### src/rtl/mat32_pkg.sv
// Shared definitions for the 32x32 complex matrix-product datapath:
// Q-format widths, dot-product length and the accumulator FSM encoding.
package mat32_pkg;

    localparam int IN_W    = 32;                       // signed Q11.21 product word
    localparam int FRAC_W  = 21;                       // fractional bits, in and out
    localparam int N_TERMS = 32;                       // products per dot-product element
    localparam int ACC_W   = IN_W + $clog2(N_TERMS);   // signed Q16.21, full bit growth

    typedef enum logic {
        ACC  = 1'b0,   // accepting products into the running sum
        HOLD = 1'b1    // completed sum presented, waiting for the consumer
    } acc_state_e;

endpackage

### src/rtl/sext_accum.sv
// One signed accumulator lane: sign-extends each input word to the
// accumulator width and adds it, with a synchronous clear. Used twice,
// once for the real part and once for the imaginary part.
module sext_accum #(
    parameter int IN_W  = 32,
    parameter int ACC_W = 37
) (
    input  logic             clk_i,
    input  logic             rst_i,
    input  logic             clr_i,
    input  logic             en_i,
    input  logic [IN_W-1:0]  din_i,
    output logic [ACC_W-1:0] acc_o
);

    logic [ACC_W-1:0] acc_q;
    logic [ACC_W-1:0] acc_d;
    logic [ACC_W-1:0] din_sext;

    // Binary point stays in place: only the integer part grows.
    assign din_sext = {{(ACC_W-IN_W){din_i[IN_W-1]}}, din_i};

    // Next sum: clear wins over accumulate; otherwise hold.
    always_comb begin
        acc_d = acc_q;
        if (clr_i) begin
            acc_d = '0;
        end else if (en_i) begin
            acc_d = acc_q + din_sext;
        end
    end

    // Accumulator register with synchronous reset.
    always_ff @(posedge clk_i) begin
        if (rst_i) begin
            acc_q <= '0;
        end else begin
            acc_q <= acc_d;
        end
    end

    assign acc_o = acc_q;

endmodule

### src/rtl/complex_dot_acc.sv
// Complex dot-product accumulator: sums N_TERMS complex products into one
// matrix-product element and hands it downstream with a valid/ready pair.
//
// Handshake rules: an input transfer happens on a rising edge where
// in_valid && in_ready; a result transfer happens where out_valid &&
// out_ready. in_ready and out_valid depend only on the registered state,
// never combinationally on in_valid or out_ready. While out_valid is high
// the result is held stable and all input activity is ignored.
module complex_dot_acc
    import mat32_pkg::*;
#(
    parameter int N_TERMS = mat32_pkg::N_TERMS,
    parameter int IN_W    = mat32_pkg::IN_W,
    parameter int ACC_W   = IN_W + $clog2(N_TERMS)
) (
    input  logic                       clk_acc,
    input  logic                       rst_acc,
    input  logic                       in_valid,
    output logic                       in_ready,
    input  logic [IN_W-1:0]            in_real,
    input  logic [IN_W-1:0]            in_imag,
    output logic                       out_valid,
    input  logic                       out_ready,
    output logic [ACC_W-1:0]           acc_real,
    output logic [ACC_W-1:0]           acc_imag,
    output logic [$clog2(N_TERMS)-1:0] term_cnt
);

    localparam int CNT_W = $clog2(N_TERMS);
    localparam logic [CNT_W-1:0] LAST_CNT = CNT_W'(N_TERMS - 1);

    acc_state_e       state_q;
    acc_state_e       state_d;
    logic [CNT_W-1:0] term_cnt_q;
    logic [CNT_W-1:0] term_cnt_d;
    logic             xfer;
    logic             last_term;
    logic             result_taken;

    assign xfer         = in_valid && in_ready;
    assign last_term    = (term_cnt_q == LAST_CNT);
    assign result_taken = (state_q == HOLD) && out_ready;

    // State and term counter registers; reset drops any partial sum.
    always_ff @(posedge clk_acc) begin
        if (rst_acc) begin
            state_q    <= ACC;
            term_cnt_q <= '0;
        end else begin
            state_q    <= state_d;
            term_cnt_q <= term_cnt_d;
        end
    end

    // Next state and next count: the final product wraps the count to zero.
    always_comb begin
        state_d    = state_q;
        term_cnt_d = term_cnt_q;
        case (state_q)
            ACC: begin
                if (xfer) begin
                    if (last_term) begin
                        term_cnt_d = '0;
                        state_d    = HOLD;
                    end else begin
                        term_cnt_d = term_cnt_q + 1'b1;
                    end
                end
            end
            HOLD: begin
                if (out_ready) begin
                    state_d = ACC;
                end
            end
            default: state_d = ACC;
        endcase
    end

    // Handshake outputs decoded purely from the registered state.
    always_comb begin
        in_ready  = 1'b0;
        out_valid = 1'b0;
        case (state_q)
            ACC:     in_ready  = 1'b1;
            HOLD:    out_valid = 1'b1;
            default: in_ready  = 1'b1;
        endcase
    end

    assign term_cnt = term_cnt_q;

    sext_accum #(
        .IN_W  (IN_W),
        .ACC_W (ACC_W)
    ) u_acc_real (
        .clk_i (clk_acc),
        .rst_i (rst_acc),
        .clr_i (result_taken),
        .en_i  (xfer),
        .din_i (in_real),
        .acc_o (acc_real)
    );

    sext_accum #(
        .IN_W  (IN_W),
        .ACC_W (ACC_W)
    ) u_acc_imag (
        .clk_i (clk_acc),
        .rst_i (rst_acc),
        .clr_i (result_taken),
        .en_i  (xfer),
        .din_i (in_imag),
        .acc_o (acc_imag)
    );

endmodule

### config.mk
export PLATFORM = ihp-sg13g2
export DESIGN_NAME = complex_dot_acc
export DESIGN_NICKNAME = d
export VERILOG_FILES = /design/src/rtl/mat32_pkg.sv /design/src/rtl/sext_accum.sv /design/src/rtl/complex_dot_acc.sv
export SDC_FILE = /design/constraint.sdc
export NUM_CORES = 1
export LEC_CHECK = 0
export BUFFER_PORTS_ARGS = -buffer_cell sg13g2_buf_2
export CORE_MARGIN = 20
export CORE_UTILIZATION = 63
export DETAILED_ROUTE_END_ITERATION = 6
export HOLD_SLACK_MARGIN = 0.03
export PLACE_DENSITY_LB_ADDON = 0.3
export SYNTH_ARGS = -nofsm -noshare
export SYNTH_HDL_FRONTEND = slang
export SYNTH_SLANG_ARGS = --single-unit
### constraint.sdc
create_clock -name clk_acc -period 3.3 [get_ports clk_acc]
set_input_delay 0 -clock clk_acc [delete_from_list [all_inputs] [get_ports clk_acc]]
set_output_delay 0 -clock clk_acc [all_outputs]
set_load 0.02 [all_outputs]
# Yosys cells after proc, flatten, opt, wreduce, memory -nomap -nowiden
# Cells that the tools add are included.
# word_totals
inputBits,68
output_inout_bits,81
reg_bits,80
# classes
n_eq_ne,1
n_addsub,3
mux,7
n_bitwise,1
n_reduce_logical,4
# op_table
operator,n
$add A37 B37 Y37,2
$add A5 B1 Y5 const B,1
$eq A5 B5 Y1 const B,1
$mux W1,5
$mux W5,1
$logic_and A1 B1 Y1,2
$pmux W1 S2,1
$reduce_and A2 Y1,1
$reduce_or A2 Y1,1
$not A1 Y1,1

# Logic depth before layout (Yosys ltp)
# Gate-level depths: netlist (run 1).
# depth
ltp_word,4
mapped_depth,14
mapped_depth_nobuf,11

# Modules after synthesis
# Synthesis (run 1) repeated with hierarchy kept, for this count alone.
# unflattened
hier_cells,942
hier_area_um2,12408.3
# modules_own_cells
module,cells_each,area_per_inst_um2,instances,seq_area_each_um2
sext_accum,454,5916.6,2,1812.6
complex_dot_acc,34,575.2,1,293.9

# Worst setup path after synthesis (run 1)
# OpenSTA, ideal clock, no wires.
# synth_path
kind,reg2reg
start,"register u_acc_real.acc_q[1], in the netlist u_acc_real.acc_o[1]"
end,"register u_acc_real.acc_q[36], in the netlist u_acc_real.acc_o[36]"
setup_time_ns,0.122
path_buffers,0
period_less_slack_ns,1.881
arrival_ns,1.759
stages_incl_launch_ff,12
slack_ns,1.419
path_cell_list,dfrbpq_1 a22oi_1 o21ai_1 a221oi_1 o21ai_1 and4_1 o21ai_1 a21o_2 a21oi_2 or4_1 o21ai_1 mux2_1
# synth_between
elab_chain_cells,1
# synth_lines
element,line_no,rtl
"start, declared",sext_accum.sv:16,logic [ACC_W-1:0] acc_q;
"start signal, assigned",sext_accum.sv:36,acc_q <= '0;
"start signal, assigned",sext_accum.sv:38,acc_q <= acc_d;
$add A37 B37 Y37,sext_accum.sv:29,acc_d = acc_q + din_sext;
# No other way between the ends.
# A chain may end at the register's enable or synchronous reset.

# Worst setup path in the final report (run 1)
# layout_path
start,"register u_acc_real.acc_q[1], in the netlist u_acc_real.acc_o[1]"
end,"register u_acc_real.acc_q[31], in the netlist u_acc_real.acc_o[31]"
# The elaborated chain is that of the path after synthesis.

==> results of run 1 <==
==> metal layers <==
metal	vias to the layer above	wire, microns	global-route usage	part of all wire
Metal5	-	0	0	0
Metal4	0	888	0	0.033
Metal1	3826	-	-	-
Metal3	172	11400	0.160	0.43
Metal2	3136	14400	0.280	0.54
==> sequential cells by signal (all words and copies together), names as in the netlist <==
signal and flops:
u_acc_real.acc_o 37, state_q 1, term_cnt 5, u_acc_imag.acc_o 37
==> stage by stage <==
stage	setup slack [ps]	std cells	util	power [mW]	cell area, sq um
2_1_floorplan	1420	1093	-	2.21	13600
3_3_place_gp	1140	1188	0.722	2.42	14400
3_5_place_dp	1050	1188	0.722	2.44	14400
4_1_cts	1040	1222	0.774	3.51	15500
5_1_grt	788	1222	0.774	3.65	15500
6_report	1000	1222	0.774	3.50	15500
==> timing repair <==
action                                 4_1_cts  5_1_grt
setup endpoints to repair                    0        0
setup buffers                                0        0
endpoints found under the hold margin       22        0
hold buffers                                17        0
resized for setup                            0        0
==> power groups by stage <==
| stage | logic, mW | clock network (mW) | registers [mW] |
|---|---|---|---|
| global placement | 0.815 | 0 | 1.60 |
| global route | 0.946 | 1.09 | 1.61 |
| CTS | 0.854 | 1.06 | 1.60 |
| floorplan | 0.599 | 0 | 1.62 |
| finish | 0.857 | 1.04 | 1.60 |
| detailed placement | 0.832 | 0 | 1.61 |
==> worst max-delay path by stage <==
stage	start	endpoint	slack [ps]	depth (start not counted)
2_1_floorplan	u_acc_real.acc_o[1]	u_acc_real.acc_o[36]	1420	11
3_3_place_gp	u_acc_real.acc_o[1]	u_acc_real.acc_o[31]	1140	11
3_5_place_dp	u_acc_real.acc_o[1]	u_acc_real.acc_o[31]	1050	11
4_1_cts	u_acc_real.acc_o[1]	u_acc_real.acc_o[31]	1040	11
5_1_grt	u_acc_real.acc_o[1]	u_acc_real.acc_o[33]	790	11
6_report	u_acc_real.acc_o[1]	u_acc_real.acc_o[31]	1000	11
==> logic make-up after synthesis <==
family	after synthesis
AO/OA/AOI/OAI	209
XOR/XNOR	111
buffers and inverters	135
flip-flops	80
multiplexers	14
other	1
AND/OR/NAND/NOR	464
==> area by class of cell <==
type,count,area [sq um],share of cell area
Inverter,48,261,0.0169
Sequential cell,80,3920,0.253
Timing Repair Buffer,199,1870,0.121
Tie cell,80,581,0.0375
Multi-Input combinational cell,798,8100,0.523
Clock buffer,17,749,0.0484
==> worst max-delay path: cells and delay by family, from the launching register on <==
family / cells / cell delay, ps
flops: 1 / 210
simple gates: 2 / 360
compound gates: 9 / 1590
==> Yosys cell counts, drive strengths merged <==
master,number
inv,48
nand2,72
or4,6
and4,7
buf,87
a221oi,14
mux2,14
nand4,19
a21o,27
and3,15
nand2b,9
a21oi,65
nand3,43
o21ai,74
nand3b,17
or2,28
a22oi,29
and2,37
nor4,6
xnor2,60
tiehi,1
nor2,154
xor2,51
dfrbpq,80
nor3,35
nor2b,4
or3,12
==> impl_metrics.tcl, run 1 <==
set metrics [dict create \
    rsz0062_at_grt "false" \
    core_sq_um 20000 \
    leakagePower_nw 377 \
    wire_per_inst_microns 21.8 \
    synth_xor_xnor_area_share 0.124 \
    track_usage 0.106 \
    fill_cells 923 \
    startpoint_type "flop" \
    internal-power_mw 2.58 \
    rrSetupSlack_ps 1000 \
    die_w_microns 184 \
    antenna_found_initial 0 \
    place_hpwl_microns 21000 \
    clock_skew_ps 4.64 \
    yosys.area_share.simple 0.314 \
    port_buffers 148 \
    final_cell_mix "nor2_1 (154), buf_2 (149), dfrbpq_1 (80), tiehi (80), o21ai_1 (74)" \
    root_buffer "buf_8" \
    clock_latency_ps 290 \
    die_h_microns 184 \
    synth_compound_area_frac 0.166 \
    vias 7134 \
    vdd_drop_max_v 0.00654 \
    synth_top_cell_area_share 0.302 \
    r2r_cells 11 \
    violations "fanout limit" \
    num_rows 37 \
    cpMostUsedCell "o21ai_1" \
    grt_pass1_wl_microns 42600 \
    htreeDepth 4 \
    slowest_stage "a221oi_1" \
    yosysUniqueCellTypes 32 \
    maxCapViolations 0 \
    drv_fanout 1 \
    switching_share 0.262 \
    critPathKind "reg2reg" \
    layout-drive-gt1-share 0.142 \
    drtAntennaViolNets 0 \
    start_util 0.650 \
    drtIter0Drc 482 \
    power_switching_uw 915 \
    pwr-share-comb 0.245 \
    clock_path_buffers 2 \
    ios 149 \
    grt_pass1_vias 6945 \
    yosysWarnings 1 \
    ys_ff_latch 80 \
    ys_seq_area_frac 0.302 \
    min_from "in_real[16]" \
    crit_path_end_kind "flop" \
    cp.required_ps 3470 \
    syn_area_sq_um 13000 \
    whs_path_depth 5 \
    syn_inst 1014 \
    hold_violations 0 \
    drtPass1Iterations 4 \
    tightestPinTransition_ps 354 \
    dieArea_sq_um 33700 \
    area_delta_synth_final_pct 19.1 \
    remaining_drc_errors 0 \
    slew_headroom 0.859 \
    power_density_nw_per_um2 226 \
    synth.area.mux_share 0.0195 \
    crit_arrival_ps 2470 \
    synthTopCellsByArea "dfrbpq_1 (30%), nor2_1 (8.6%), xnor2_1 (6.7%)" \
    vias_per_cell 5.84 \
    antenna_cells 0 \
    period_minus_slack_ps 2300 \
    place.gp.congestion 0.542 \
    final_common_cell "nor2_1" \
    numCtsBuffers 17 \
    fmax_ghz 0.435 \
    fin_nets 1292 \
    hold_path.class "in2reg" \
    avgSynthCellArea_sq_um 12.8 \
    timing.rr.end "u_acc_real.acc_o[31]" \
    crit_chain "a22oi_1 -> o21ai_1 -> a221oi_1 -> o21ai_1 -> and4_1 -> o21ai_1 -> a21oi_2 -> o21ai_1 -> nand4_1 -> a21o_1 -> a21oi_2" \
    holdPathEnd "u_acc_real.acc_o[16]" \
    well_tap_count 0 \
    synth_comb_area_leader "simple AND/OR/NAND/NOR gates" \
    status "finished with violations" \
    slowest_delay_ps 310 \
    grt_overflow 0 \
    whs_ps 42.3 \
    path_clk_slew_ps 30 \
    setup_viol 0 \
    yosysTopAreaCell "dfrbpq_1" \
    grt_max_degree 17 \
    wirelength_microns 26700 \
    p_clk_frac 0.298 \
    tns_ps 0 \
    cts_sinks 80 \
    min_period_over_period 0.697 \
    critPathMaxFanout 7 \
    cts_tree "built" \
    timing.rr.start "u_acc_real.acc_o[1]" \
    drv_slew 0 \
    seqPwrFrac 0.457 \
]
No activity file was read; power rests on OpenSTA's default activity.
==> inputs of run 2 (changes only) <==
- CORE_UTILIZATION: 63 -> 53
- clock period: 3.3 -> 1.87 ns (I/O delays scaled with it)
==> impl_metrics.tcl, run 2 (synthesis gave the netlist of run 1 again) <==
set metrics [dict create \
    status "finished with violations" \
    violations "fanout limit, setup timing" \
    critPathMaxFanout 3 \
    drv_slew 0 \
    drtPass1Iterations 5 \
    hold_violations 0 \
    period_minus_slack_ps 2020 \
    pre_cts_slack_ps -245 \
    power_mw 6.44 \
    track_usage 0.103 \
    cts_tree "built" \
    fin_nets 1450 \
    r2r_cells 17 \
    die_w_microns 197 \
    place_hpwl_microns 23400 \
    whs_path_depth 5 \
    grt_max_degree 17 \
    numCtsBuffers 17 \
    vias 7924 \
    core_sq_um 23600 \
    well_tap_count 0 \
    port_buffers 148 \
    holdPathEnd "u_acc_real.acc_o[16]" \
    htreeDepth 4 \
    antenna_cells 0 \
    die_h_microns 197 \
    timing.rr.start "u_acc_imag.acc_o[1]" \
    clock_path_buffers 2 \
    grt_pass1_wl_microns 47500 \
    clock_skew_ps 6.70 \
    min_period_over_period 1.08 \
    setup_viol 22 \
    min_from "in_real[16]" \
    drtIter0Drc 571 \
    wire_per_inst_microns 22.4 \
    start_util 0.551 \
    rsz0062_at_grt "true" \
    critPathKind "reg2reg" \
    fmax_ghz 0.495 \
    tightestPinTransition_ps 303 \
    place.gp.congestion 0.547 \
    remaining_drc_errors 0 \
    slew_headroom 0.879 \
    hold_path.class "in2reg" \
    final_cell_mix "buf_2 (174), buf_1 (158), nor2_1 (149)" \
    cp-startpoint "u_acc_imag.acc_o[1]" \
    rrSetupSlack_ps -150 \
    final_cell_area_sq_um 17000 \
    tns_ps -1500 \
    antenna_found_initial 0 \
    vdd_drop_max_v 0.0108 \
    crit_arrival_ps 2200 \
    final_common_cell "buf_2" \
    cts_sinks 80 \
    vias_per_cell 5.74 \
    leakagePower_nw 504 \
    dieArea_sq_um 38600 \
    drtAntennaViolNets 0 \
    place_area_sq_um 15200 \
    layout-drive-gt1-share 0.182 \
    placed_cells 1289 \
    clock_latency_ps 300 \
    path_clk_slew_ps 30 \
    worst_slack_ps -150 \
    grt_overflow 0 \
    num_rows 40 \
    startpoint_type "flop" \
    wirelength_microns 30900 \
    grt_pass1_vias 7632 \
    cp.required_ps 2050 \
    root_buffer "buf_8" \
    drv_fanout 1 \
    final_util 0.721 \
    ios 149 \
    maxCapViolations 0 \
    finalNonFillerCells 1380 \
    power_density_nw_per_um2 379 \
    whs_ps 45.3 \
    area_delta_synth_final_pct 30.8 \
    crit_path_end_kind "flop" \
    timing.rr.end "u_acc_imag.acc_o[22]" \
]
## run 2: cell count changes in the layout (fill, tap and decap cells not counted), sizes merged
cell         change
buf            +156
dlygate4sd3      +2
## run 2: worst max-delay path by stage
stage / to / cells past startpoint / slack [ps]
after floorplan: u_acc_real.acc_o[36] / 11 / 0.8
after global placement: u_acc_imag.acc_o[30] / 11 / -80
after detailed placement: u_acc_imag.acc_o[30] / 11 / -240
after CTS: u_acc_imag.acc_o[18] / 13 / -30
after global routing: u_acc_imag.acc_o[22] / 17 / -280
final: u_acc_imag.acc_o[22] / 17 / -150
## run 2: timing repair
item | CTS | global route
endpoints found under the hold margin | 23 | 0
hold buffers | 19 | 0
pin swaps | 40 | 89
gates resized for setup | 19 | 44
setup buffers | 28 | 37
endpoints found under the setup margin | 22 | 40
## run 2: cell type report
class	count	area, sq um
clock buffers	17	749
multi-input cells	798	8330
fillers	1221	6590
inverters	48	261
tie cells	80	581
repair buffers	357	3150
flip-flops and latches	80	3930
## run 2: layer usage
layer | GRT usage | vias to the layer above | wire length [microns]
Metal1 | - | 4149 | -
Metal4 | 0.00126 | 2 | 1360
Metal5 | 0 | - | 24
Metal2 | 0.264 | 3518 | 16300
Metal3 | 0.160 | 255 | 13200
## run 2: critical path, cell delays in order (launching register included)
cell      delay (ps)
dfrbpq_2         180
buf_2             80
nor2_2           100
nor4_2            80
o21ai_1          100
buf_2            110
nand3b_1          90
buf_2             90
a21oi_2           60
o21ai_1          130
nand3_1          110
buf_4            100
buf_1             80
buf_8             80
o21ai_1          110
nand3_1          120
a21oi_2           90
mux2_1           170
## run 2: power by group
group / total, mW / internal [mW] / switching, mW
Clock: 1.84 / 1.28 / 0.560
Combinational: 1.84 / 0.822 / 1.01
Sequential: 2.76 / 2.61 / 0.151
Total: 6.44 / 4.71 / 1.72
==> inputs of run 3 (changes only) <==
- CORE_MARGIN: 20 -> 30
==> impl_metrics.tcl, run 3 (synthesis gave the netlist of run 1 again) <==
set metrics [dict create \
    cts_tree "built" \
    rsz0062_at_grt "true" \
    fmax_ghz 0.522 \
    violations "fanout limit, setup timing" \
    min_period_over_period 1.02 \
    core_sq_um 24200 \
    seqPwrFrac 0.434 \
    hold_path.class "in2reg" \
    place_hpwl_microns 24400 \
    drtIter0Drc 348 \
    dieArea_sq_um 46900 \
    path_clk_slew_ps 30 \
    final_cell_mix "buf_2 (164), nor2_1 (150), buf_1 (135)" \
    tns_ps -275 \
    drtAntennaViolNets 0 \
    slew_headroom 0.837 \
    root_buffer "buf_8" \
    power_switching_mw 1.71 \
    status "finished with violations" \
    wire_per_inst_microns 22.8 \
    clock_skew_ps 3.84 \
    wl_metal4_microns 748 \
    grt_pass1_vias 7319 \
    start_util 0.538 \
    place.gp.congestion 0.562 \
    track_usage 0.0839 \
    power_density_nw_per_um2 382 \
    power_mw 6.38 \
    slowest_stage "dfrbpq_1" \
    grt_pass1_wl_microns 46700 \
    maxCapViolations 0 \
    layout-drive-gt1-share 0.174 \
    slowest_delay_ps 240 \
    crit_arrival_ps 2090 \
    internal-power_mw 4.68 \
    wl_metal2_microns 16600 \
    period_minus_slack_ps 1920 \
    numCtsBuffers 17 \
    grt_max_degree 17 \
    setup_viol 13 \
    ios 149 \
    antenna_cells 0 \
    vias_per_cell 5.62 \
    clock_path_buffers 2 \
    drv_slew 0 \
    cts_sinks 80 \
    switching_share 0.267 \
    critPathMaxFanout 5 \
    fill_cells 1254 \
    vdd_drop_max_v 0.00506 \
    wirelength_microns 30800 \
    remaining_drc_errors 0 \
    crit_path_end_kind "flop" \
    fin_nets 1419 \
    htreeDepth 4 \
    drtPass1Iterations 5 \
    leakagePower_nw 561 \
    rrSetupSlack_ps -50 \
    port_buffers 148 \
    cp_num_buf_inv 3 \
    worst_slack_ps -45.9 \
    clock_latency_ps 300 \
    critPathTopFamily "compound AO/OA/AOI/OAI gates" \
    drv_fanout 1 \
    tightestPinTransition_ps 408 \
    final_util 0.692 \
    die_w_microns 217 \
    vias 7579 \
    dr_wl_metal3_microns 13500 \
    startpoint_type "flop" \
    hold_violations 0 \
    p_clk_frac 0.289 \
    final_common_cell "buf_2" \
    num_rows 41 \
    crit_chain "nor2_1 -> nor3_1 -> a221oi_1 -> o21ai_1 -> buf_1 -> buf_2 -> nand4_1 -> buf_4 -> a21oi_2 -> nor3_2 -> o21ai_1 -> xnor2_1 -> or3_1 -> a21oi_2" \
    die_h_microns 217 \
    well_tap_count 0 \
    critPathKind "reg2reg" \
    antenna_found_initial 0 \
    cp.required_ps 2040 \
    area_delta_synth_final_pct 28.7 \
    pre_cts_slack_ps -219 \
    grt_overflow 0 \
    pwr-share-comb 0.278 \
]
==> run 3: cell type report <==
class | instances | area [sq um] | area share
flip-flops and latches | 80 | 3930 | 0.235
inverters | 48 | 261 | 0.0156
repair buffers | 326 | 2910 | 0.174
clock buffers | 17 | 749 | 0.0448
multi-input cells | 798 | 8300 | 0.496
tie cells | 80 | 581 | 0.0347
==> run 3: worst register-to-register path, stage by stage, from the launching register on <==
cell and delay (ps):
dfrbpq_1 240, nor2_1 60, nor3_1 100, a221oi_1 130
o21ai_1 190, buf_1 110, buf_2 90, nand4_1 120
buf_4 120, a21oi_2 90, nor3_2 50, o21ai_1 120
xnor2_1 120, or3_1 180, a21oi_2 70
==> run 3: worst paths after layout <==
kind / cells after the start / end / start
worst min register to register: 2 / state_q / term_cnt[4]
worst max register to register: 14 / u_acc_real.acc_o[24] / u_acc_real.acc_o[3]
worst max-delay path: 14 / u_acc_real.acc_o[24] / u_acc_real.acc_o[3]
worst min-delay path: 5 / u_acc_real.acc_o[27] / in_real[27]
==> run 3: what timing repair did <==
| action | 4_1_cts | 5_1_grt |
|---|---|---|
| pin swaps | 50 | 60 |
| hold endpoints to repair | 26 | 0 |
| setup endpoints to repair | 22 | 39 |
| hold buffers | 22 | 0 |
| gates resized for setup | 28 | 23 |
| cloned | 0 | 0 |
| setup buffers | 14 | 21 |
==> run 3: per-stage QoR <==
step	cell area [sq um]	hold slack, ps	instances
final	16700	46.2	1349
after global routing	16700	40.6	1349
after CTS	16500	31.9	1332
after detailed placement	15100	193	1279
after global placement	15100	185	1279
after floorplan	13600	162	1093
==> run 3: per-layer routing <==
metal,part of all wire,global-route usage,vias to the layer above
Metal1,-,-,4080
Metal2,0.54,0.208,3353
Metal3,0.44,0.135,146
Metal4,0.024,0,0
Metal5,0,0,-
==> run 3: power groups by stage <==
| stage | Sequential [mW] | Clock [mW] | Combinational [mW] |
|---|---|---|---|
| after floorplan | 2.85 | 0 | 1.06 |
| after global placement | 2.78 | 0 | 1.62 |
| after detailed placement | 2.78 | 0 | 1.65 |
| after CTS | 2.77 | 1.88 | 1.73 |
| after global routing | 2.79 | 1.94 | 1.95 |
| final | 2.77 | 1.84 | 1.77 |
